File: src/rtl/wb_pkg.sv
// wb_pkg - shared Wishbone definitions for the system bus slice.
//   WB_ADR_W / WB_DAT_W / WB_SEL_W : word-address, data and byte-select widths
//   arb_state_t                     : bus arbiter state encoding
//   idx_width()                     : index width for an N-entry one-hot/index pair
package wb_pkg;

  localparam int WB_ADR_W = 30;
  localparam int WB_DAT_W = 32;
  localparam int WB_SEL_W = 4;

  typedef enum logic {
    ARB_IDLE  = 1'b0,
    ARB_OWNED = 1'b1
  } arb_state_t;

  // A single-entry vector still needs a 1-bit index so ports stay legal.
  function automatic int idx_width(input int n);
    return (n > 1) ? $clog2(n) : 1;
  endfunction

endpackage

File: src/rtl/rr_pick.sv
// rr_pick - combinational round-robin priority encoder.
//   req   [N-1:0] : request vector
//   ptr   [W-1:0] : highest-priority position for this scan (0..N-1)
//   valid         : at least one request is asserted
//   idx   [W-1:0] : first asserted request at or after ptr, wrapping modulo N
module rr_pick #(
  parameter int N = 2,
  parameter int W = 1
) (
  input  logic [N-1:0] req,
  input  logic [W-1:0] ptr,
  output logic         valid,
  output logic [W-1:0] idx
);

  // Walk the offsets from farthest to nearest so the candidate closest to
  // ptr is the last one written and therefore wins.
  always_comb begin
    int cand;
    cand  = 0;
    valid = 1'b0;
    idx   = '0;
    for (int off = N - 1; off >= 0; off--) begin
      cand = int'(ptr) + off;
      if (cand >= N) cand = cand - N;
      if (req[cand]) begin
        valid = 1'b1;
        idx   = W'(cand);
      end
    end
  end

endmodule

File: src/rtl/wb_master_arb.sv
// wb_master_arb - round-robin arbiter sharing one Wishbone bus between
// NUM_MASTERS masters (master 0 is the CPU interface). Ownership is held for
// the whole CYC assertion; the grant is registered so the decoder sees the
// same timing as a single master.
//
// Ports:
//   clk_i, rst_i (async, active-low)
//   m_cyc_i/m_stb_i/m_we_i [N]        per-master bus controls
//   m_sel_i [4N], m_adr_i [30N], m_dat_i [32N]  per-master slices, master k at slot k
//   m_ack_o [N]                       per-master ACK (only the owner's bit can be set)
//   m_dat_o [32]                      read data broadcast to all masters
//   s_cyc_o/s_stb_o/s_we_o/s_sel_o/s_adr_o/s_dat_o  bus side towards the decoder
//   s_ack_i, s_dat_i                  bus-side response
//   grant_o [N]                       one-hot current owner, zero when idle
//   timeout_o                         sticky watchdog flag
//
// Optional feature macro: WB_ARB_TIMEOUT_EN enables the unacknowledged-access
// watchdog (limit TIMEOUT_CYCLES). Without it timeout_o is tied low.
module wb_master_arb
  import wb_pkg::*;
#(
  parameter int NUM_MASTERS    = 2,
  parameter int TIMEOUT_CYCLES = 255
) (
  input  logic                            clk_i,
  input  logic                            rst_i,
  input  logic [NUM_MASTERS-1:0]          m_cyc_i,
  input  logic [NUM_MASTERS-1:0]          m_stb_i,
  input  logic [NUM_MASTERS-1:0]          m_we_i,
  input  logic [WB_SEL_W*NUM_MASTERS-1:0] m_sel_i,
  input  logic [WB_ADR_W*NUM_MASTERS-1:0] m_adr_i,
  input  logic [WB_DAT_W*NUM_MASTERS-1:0] m_dat_i,
  output logic [NUM_MASTERS-1:0]          m_ack_o,
  output logic [WB_DAT_W-1:0]             m_dat_o,
  output logic                            s_cyc_o,
  output logic                            s_stb_o,
  output logic                            s_we_o,
  output logic [WB_SEL_W-1:0]             s_sel_o,
  output logic [WB_ADR_W-1:0]             s_adr_o,
  output logic [WB_DAT_W-1:0]             s_dat_o,
  input  logic                            s_ack_i,
  input  logic [WB_DAT_W-1:0]             s_dat_i,
  output logic [NUM_MASTERS-1:0]          grant_o,
  output logic                            timeout_o
);

  localparam int IDX_W = idx_width(NUM_MASTERS);

  arb_state_t       state;
  logic [IDX_W-1:0] owner;
  logic [IDX_W-1:0] ptr;
  logic [IDX_W-1:0] pick_idx;
  logic [IDX_W-1:0] next_ptr;
  logic [IDX_W-1:0] mux_idx;
  logic             pick_valid;
  logic             owned;
  logic             owner_cyc;
  logic             stb_block;
  logic             fake_ack;

  rr_pick #(
    .N(NUM_MASTERS),
    .W(IDX_W)
  ) u_pick (
    .req  (m_cyc_i),
    .ptr  (ptr),
    .valid(pick_valid),
    .idx  (pick_idx)
  );

  assign owned     = (state == ARB_OWNED);
  // While idle the data path shows master 0; controls are gated by owned.
  assign mux_idx   = owned ? owner : '0;
  assign owner_cyc = m_cyc_i[mux_idx];
  assign next_ptr  = (int'(pick_idx) >= NUM_MASTERS - 1) ? '0 : IDX_W'(int'(pick_idx) + 1);

  always_ff @(posedge clk_i or negedge rst_i) begin
    if (!rst_i) begin
      state   <= ARB_IDLE;
      owner   <= '0;
      ptr     <= '0;
      grant_o <= '0;
    end else begin
      case (state)
        ARB_IDLE: begin
          if (pick_valid) begin
            state   <= ARB_OWNED;
            owner   <= pick_idx;
            ptr     <= next_ptr;
            grant_o <= NUM_MASTERS'(1) << pick_idx;
          end
        end
        ARB_OWNED: begin
          // Ownership ends only when the owner itself drops CYC.
          if (!m_cyc_i[owner]) begin
            state   <= ARB_IDLE;
            grant_o <= '0;
          end
        end
        default: state <= ARB_IDLE;
      endcase
    end
  end

`ifdef WB_ARB_TIMEOUT_EN
  localparam int CNT_W = $clog2(TIMEOUT_CYCLES + 1);

  logic [CNT_W-1:0] to_cnt;
  logic             abandoned;
  logic             timeout_q;

  assign fake_ack  = owned & ~abandoned & (to_cnt == CNT_W'(TIMEOUT_CYCLES));
  assign stb_block = abandoned;
  assign timeout_o = timeout_q;

  // Counter is held at zero while idle, so every grant starts from zero.
  // Once the watchdog fires the access is abandoned until the owner releases.
  always_ff @(posedge clk_i or negedge rst_i) begin
    if (!rst_i) begin
      to_cnt    <= '0;
      abandoned <= 1'b0;
      timeout_q <= 1'b0;
    end else if (!owned) begin
      to_cnt    <= '0;
      abandoned <= 1'b0;
    end else begin
      if (fake_ack) begin
        abandoned <= 1'b1;
        timeout_q <= 1'b1;
      end
      if (s_ack_i) begin
        to_cnt <= '0;
      end else if (s_stb_o && !fake_ack) begin
        to_cnt <= to_cnt + CNT_W'(1);
      end
    end
  end
`else
  assign fake_ack  = 1'b0;
  assign stb_block = 1'b0;
  // No watchdog in this build: constant low, written against TIMEOUT_CYCLES
  // so the parameter stays referenced.
  assign timeout_o = (TIMEOUT_CYCLES < 0);
`endif

  // An ACK that coincides with the owner dropping CYC is not forwarded.
  always_comb begin
    s_cyc_o = owned & owner_cyc;
    s_stb_o = owned & owner_cyc & m_stb_i[mux_idx] & ~stb_block;
    s_we_o  = owned & m_we_i[mux_idx];
    s_sel_o = m_sel_i[int'(mux_idx)*WB_SEL_W +: WB_SEL_W];
    s_adr_o = m_adr_i[int'(mux_idx)*WB_ADR_W +: WB_ADR_W];
    s_dat_o = m_dat_i[int'(mux_idx)*WB_DAT_W +: WB_DAT_W];
    m_ack_o = '0;
    if (owned) begin
      m_ack_o[owner] = owner_cyc & ((s_ack_i & ~stb_block) | fake_ack);
    end
    m_dat_o = fake_ack ? '1 : s_dat_i;
  end

endmodule

File: config.mk
export PLATFORM = asap7
export DESIGN_NAME = wb_master_arb
export DESIGN_NICKNAME = d
export VERILOG_FILES = /design/src/rtl/wb_pkg.sv /design/src/rtl/rr_pick.sv /design/src/rtl/wb_master_arb.sv
export SDC_FILE = /design/constraint.sdc
export NUM_CORES = 1
export LEC_CHECK = 0
export BUFFER_PORTS_ARGS = -buffer_cell BUFx4_ASAP7_75t_R
export CAP_MARGIN = 20
export CORE_MARGIN = 2.5
export CORE_UTILIZATION = 33
export CORNER = BC
export CTS_BUF_LIST = BUFx16f_ASAP7_75t_R
export DETAILED_ROUTE_END_ITERATION = 12
export PLACE_DENSITY_LB_ADDON = 0.1
export SETUP_SLACK_MARGIN = 40.0
export SLEW_MARGIN = 5
export SYNTH_ARGS = -nofsm -noshare
export SYNTH_HDL_FRONTEND = slang
export SYNTH_HIERARCHICAL = 1
export SYNTH_MINIMUM_KEEP_SIZE = 0
export SYNTH_SLANG_ARGS = --single-unit
File: constraint.sdc
# times in ps, capacitances in fF
create_clock -name clk_i -period 315 [get_ports clk_i]
set_input_delay 31.5 -clock clk_i [delete_from_list [all_inputs] [get_ports clk_i]]
set_output_delay 31.5 -clock clk_i [all_outputs]
set_load 1 [all_outputs]
==> results of run 1 <==
## logic make-up after synthesis
| logic type | share of synthesized area (%) |
|---|---|
| other | 0.4141 |
| AND/OR/NAND/NOR | 34.30 |
| AO/OA/AOI/OAI | 34.92 |
| flip-flops | 8.972 |
| buffers and inverters | 21.39 |
## stage by stage
step                hold WS (ps)  cell area [sq um]  instances  util [%]  worst slack (ps)
floorplan                  14.60              21.30        226         -             145.3
global placement           31.97              40.93        451     68.20             80.81
detailed placement         31.91              40.93        451     68.20             79.05
CTS                        3.377              41.93        455     69.87             51.08
global route               3.450              42.02        456     70.02             50.32
finish                     3.783              42.02        456     70.02             59.19
## flip-flops by register name, indices dropped and copies added (netlist names)
name and count:
owner 1, grant_o 2, owned 1, ptr 1
## final cells by class
class | instances | area, sq um | area share [%]
repair buffers | 217 | 22.15 | 52.71
multi-input cells | 160 | 14.71 | 35.01
flip-flops and latches | 5 | 1.895 | 4.511
well taps | 56 | 1.633 | 3.886
clock buffers | 3 | 0.9623 | 2.290
inverters | 8 | 0.3645 | 0.8675
tie cells | 6 | 0.2624 | 0.6246
clock inverters | 1 | 0.04374 | 0.1041
## per-layer routing
metal | global-route usage [%] | share of wire (%)
M7 | 0 | 0
M6 | 0.7326 | 0.73
M5 | 7.016 | 17
M4 | 10.94 | 27
M3 | 12.01 | 32
M2 | 11.68 | 23
## report_power, final
| part | switching [mW] | internal [mW] |
|---|---|---|
| clock | 0.0177 | 0.0870 |
| combinational | 0.229 | 0.421 |
| sequential | 0.0229 | 0.0403 |
| total | 0.269 | 0.548 |
## synth_stat cells, drive strengths merged, types with 2 or more instances
cell type / number
AO21: 72
AND2: 70
BUF: 48
INV: 8
DFFASRHQN: 5
AND3: 4
NOR2: 4
OA21: 2
OR2: 2
## worst max-delay path: stages (launching register included)
cell	delay [ps]
DFFASRHQNx1	73
NOR2x2	35
BUFx6f	29
AND2x2	19
AO21x2	17
BUFx4	18
## final timing paths
kind,depth (start not counted),end,slack (ps),start
max,5,s_adr_o[28],59,owned
max in group asynchronous,1,grant_o[1],302,rst_i
min in group clk_i,1,ptr,40,ptr
min reg2reg,1,ptr,40,ptr
max reg2reg,3,grant_o[1],159,owned
min,1,owned,4,rst_i
==> results.toml, run 1 <==
[outcome]
outcome = "completed"

[power_and_ir_drop]
leakagePower_nw = 29.15
power.density_nw_per_um2 = 19450
vdd_drop_max_mv = 4.796
power_mw = 0.8172

[critical_path]
path_class = "flop to output port"
required_ps = 284
crit_path_start_kind = "flop"
critPathMaxFanout = 30
arrival_ps = 224
cp-end-kind = "output port"

[route]
via_per_inst = 5.798
vias = 2644
drt_iter0_drc = 33
m4WireLength_microns = 338
wl_m3_microns = 391
postRouteWirelength_mm = 1.240
wl_per_cell_microns = 2.719
drc = 0
dr.pass1.iters = 4
wl_m2_microns = 291
final_antenna_net_count = 0

[sta]
fin_crit_sh_pct = 81.21
rsz0062_at_grt = "false"
setup_viol = 0
clock.fmax_mhz = 3909
fin_setup_tns_ps = 0
relSlewSlack_pct = 75.11
finalHoldViolCount = 0
skew_ps = 0.4777
drv_slew = 0
worst_pin_slew_ps = 79.64
min_period_ps = 255.8

[global_route]
grt-ovfl-total = 0
track_usage_pct = 8.219
grt_max_degree = 32
grt_pass1_wl_mm = 1.658
grt_pass1_vias = 2606

[final_layout]
layout_common_cells = "213 x BUFx4, 70 x AND2x2, 52 x AO21x1"
n_antenna_cell = 0
final_common_cell = "BUFx4"
nNetsFinal = 574
synthToLayoutAreaGrowth_pct = 98.90
layout-drive-gt1-share_pct = 79.50
fill_cells = 360

[clock_network]
cts.clk_slew.worst_paths_ps = 5
clkLatencyLatePin_ps = 26
cts_tree = "done"
cts-htree-levels = 1
cts_resized = 0
cts_buffers = 3
cts_root_buf = "BUFx16f"
cts_setup_buffers = 0
cts.sinks = 5
cts.path.max_buffers = 2
ctsHoldBuffers = 0

[synthesis]
synth_largest_area_cell = "AND2x2"
synthArstFlopShare_pct = 100.0
yosys_warnings = 33
yosys.area.top_type_share_pct = 28.99
avgSynthCellArea_sq_um = 0.09516
syn_area_sq_um = 21.13
yosysSeqAreaShare_pct = 8.972
ys_top_cells_by_area = "AND2x2 29%, AO21x1 22%, BUFx2 13%, AO21x2 9.7%, DFFASRHQNx1 9.0%"
synth_flop_cell = "DFFASRHQNx1"
synth_cell_types = 22
synth-seq-cells = 5
synth_cells = 222

[placed_design]
place.port_buffers = 213
dp_hpwl_mm = 1.142
routabilityCongestion = 0.5440

[die]
initial_core_util_pct = 35.20
top_level_ports = 279
rows = 28
die_h_microns = 13.00
die_w_microns = 13.00
coreArea_sq_um = 60.01
dieArea_sq_um = 169.0

[worst_hold_path]
hold_path_class = "input port to asynchronous set/reset pin"

[run]
cap_violations = 0
Note: power is estimated with default switching activity, not from simulation.
==> inputs of run 2 (changes only) <==
--- a/config.mk
+++ b/config.mk
@@ -8,7 +8,7 @@
 export BUFFER_PORTS_ARGS = -buffer_cell BUFx4_ASAP7_75t_R
 export CAP_MARGIN = 20
 export CORE_MARGIN = 2.5
-export CORE_UTILIZATION = 33
+export CORE_UTILIZATION = 31
 export CORNER = BC
 export CTS_BUF_LIST = BUFx16f_ASAP7_75t_R
 export DETAILED_ROUTE_END_ITERATION = 12
==> constraint.sdc (replaced) <==
# times in ps, capacitances in fF
create_clock -name clk_i -period 250 [get_ports clk_i]
set_input_delay 25 -clock clk_i [delete_from_list [all_inputs] [get_ports clk_i]]
set_output_delay 25 -clock clk_i [all_outputs]
set_load 1 [all_outputs]
==> run 2 against run 1 <==
- clock power increased by 28%
- final cell count increased by 2.0%
- count of clock-buffer cells in the layout stayed put
- sequential power rose by 1%
- critical endpoint is now s_dat_o[0]
==> results.toml, run 2 (synthesis gave the netlist of run 1 again) <==
[sta]
fin_setup_tns_ps = 0
setup_viol = 0
hold_slack_ps = 8.638
min_period_ps = 210.4
drv_slew = 0
relSlewSlack_pct = 86.88
rsz0062_at_grt = "false"
finalHoldViolCount = 0
skew_ps = 0.7238
worst_pin_slew_ps = 41.97
clock.fmax_mhz = 4752
fin_crit_sh_pct = 84.17

[route]
wl_per_cell_microns = 2.615
via_per_inst = 5.774
dr.pass1.iters = 3
vias = 2685
drt_iter0_drc = 34
final_antenna_net_count = 0
drc = 0
postRouteWirelength_mm = 1.216

[power_and_ir_drop]
leakagePower_nw = 30.39
seq_power_share_pct = 5.9
sw_frac_of_total_pct = 32.29
power_frac_clock_pct = 12.3
internal_power_mw = 0.7352
p_sw_mw = 0.3507
vdd_drop_max_mv = 6.786
power_frac_comb_pct = 81.8
power_mw = 1.086
power.density_nw_per_um2 = 25170

[clock_network]
cts.clk_slew.worst_paths_ps = 5
cts.path.max_buffers = 2
cts_root_buf = "BUFx16f"
cts_tree = "done"
clkLatencyLatePin_ps = 27
cts_buffers = 3
cts.sinks = 5
cts-htree-levels = 1

[final_layout]
fill_cells = 356
final_common_cell = "BUFx4"
nNetsFinal = 581
post-route-util_pct = 67.13
layout_common_cells = "213 x BUFx4, 70 x AND2x2, 52 x AO21x1"
n_antenna_cell = 0
synthToLayoutAreaGrowth_pct = 104.2
layout-drive-gt1-share_pct = 80.10
largest_reg_flops = 2
largest-register = "grant_o"

[placed_design]
routabilityCongestion = 0.5664
place.port_buffers = 213
dp_hpwl_mm = 1.113

[critical_path]
crit_path_start_kind = "flop"
cp_slowest_cell = "DFFASRHQNx1"
cpPeakStageDelay_ps = 43
path_class = "flop to output port"
rr_worst_depth = 4
r2r_slack_ps = 100
critPathMaxFanout = 41
regToRegEndpoint = "grant_o[0]"
cp-end-kind = "output port"
crit_chain = "BUFx6f > OR2x2 > BUFx12f > AO21x2 > BUFx4"
arrival_ps = 185
required_ps = 225
r2r-start = "owner"

[global_route]
grt_max_degree = 42
grt_pass1_wl_mm = 1.707
grt-busiest-layer = "M2"
grt.m4_usage_pct = 11.35
track_usage_pct = 7.991
grt-ovfl-total = 0
use_m3_pct = 10.25
use_m2_pct = 12.36
grt_pass1_vias = 2659

[outcome]
outcome = "completed"

[die]
rows = 29
coreArea_sq_um = 64.27
top_level_ports = 279
initial_core_util_pct = 32.87
die_w_microns = 13.26
die_h_microns = 13.26
dieArea_sq_um = 175.7

[worst_hold_path]
hold_path_class = "input port to asynchronous set/reset pin"

[run]
cap_violations = 0
-- run 2: cell type report --
class	instances	area (sq um)	area share (%)
Tap cell	58	1.691	3.920
Clock buffer	3	0.9623	2.230
Clock inverter	1	0.04374	0.1014
Multi-Input combinational cell	159	14.62	33.90
Sequential cell	5	1.895	4.393
Inverter	8	0.3645	0.8449
Timing Repair Buffer	225	23.30	54.00
Tie cell	6	0.2624	0.6083
-- run 2: metrics by stage --
stage,setup WS (ps),instance area (sq um),std cells
after floorplan,86.77,21.30,226
after global placement,56.83,41.28,455
after detailed placement,53.96,41.28,455
after CTS,42.57,42.70,463
after global routing,40.53,43.14,465
final,39.56,43.14,465
-- run 2: timing repair --
item	CTS	global route
setup endpoints to repair	67	43
endpoints found under the hold margin	5	0
pin swaps	1	1
setup buffers	3	2
hold buffers	1	0
resized for setup	2	4
-- run 2: how the worst max path moves through the flow --
| stage | from | endpoint | cells past startpoint |
|---|---|---|---|
| after floorplan | owner | s_adr_o[13] | 5 |
| after global placement | owner | s_adr_o[18] | 5 |
| after detailed placement | owner | s_adr_o[17] | 5 |
| after CTS | owned | s_adr_o[23] | 5 |
| after global routing | owned | s_adr_o[23] | 6 |
| final | owned | s_dat_o[0] | 5 |
-- run 2: worst max-delay path, delay by kind of cell, from the launching register on --
kind | cells | cell delay, ps
and+or+nand+nor | 1 | 22
buffers and inverters | 3 | 55
AOI/OAI and AO/OA | 1 | 26
DFF | 1 | 43
-- run 2: power by group through the flow --
| stage | Clock (mW) | Combinational (mW) | Sequential, mW |
|---|---|---|---|
| after global placement | 0 | 0.851 | 0.0675 |
| after global routing | 0.136 | 0.930 | 0.0649 |
| after floorplan | 0 | 0.500 | 0.0643 |
| after detailed placement | 0 | 0.854 | 0.0680 |
| final | 0.134 | 0.888 | 0.0639 |
| after CTS | 0.134 | 0.879 | 0.0634 |
-- run 2: routing by layer --
layer	part of all wire [%]	vias to the layer above	wire length, microns
M1	-	1056	-
M2	27	1180	333
M3	29	279	347
M4	28	144	340
M5	15	22	187
M6	0.58	4	7
M7	0	-	0
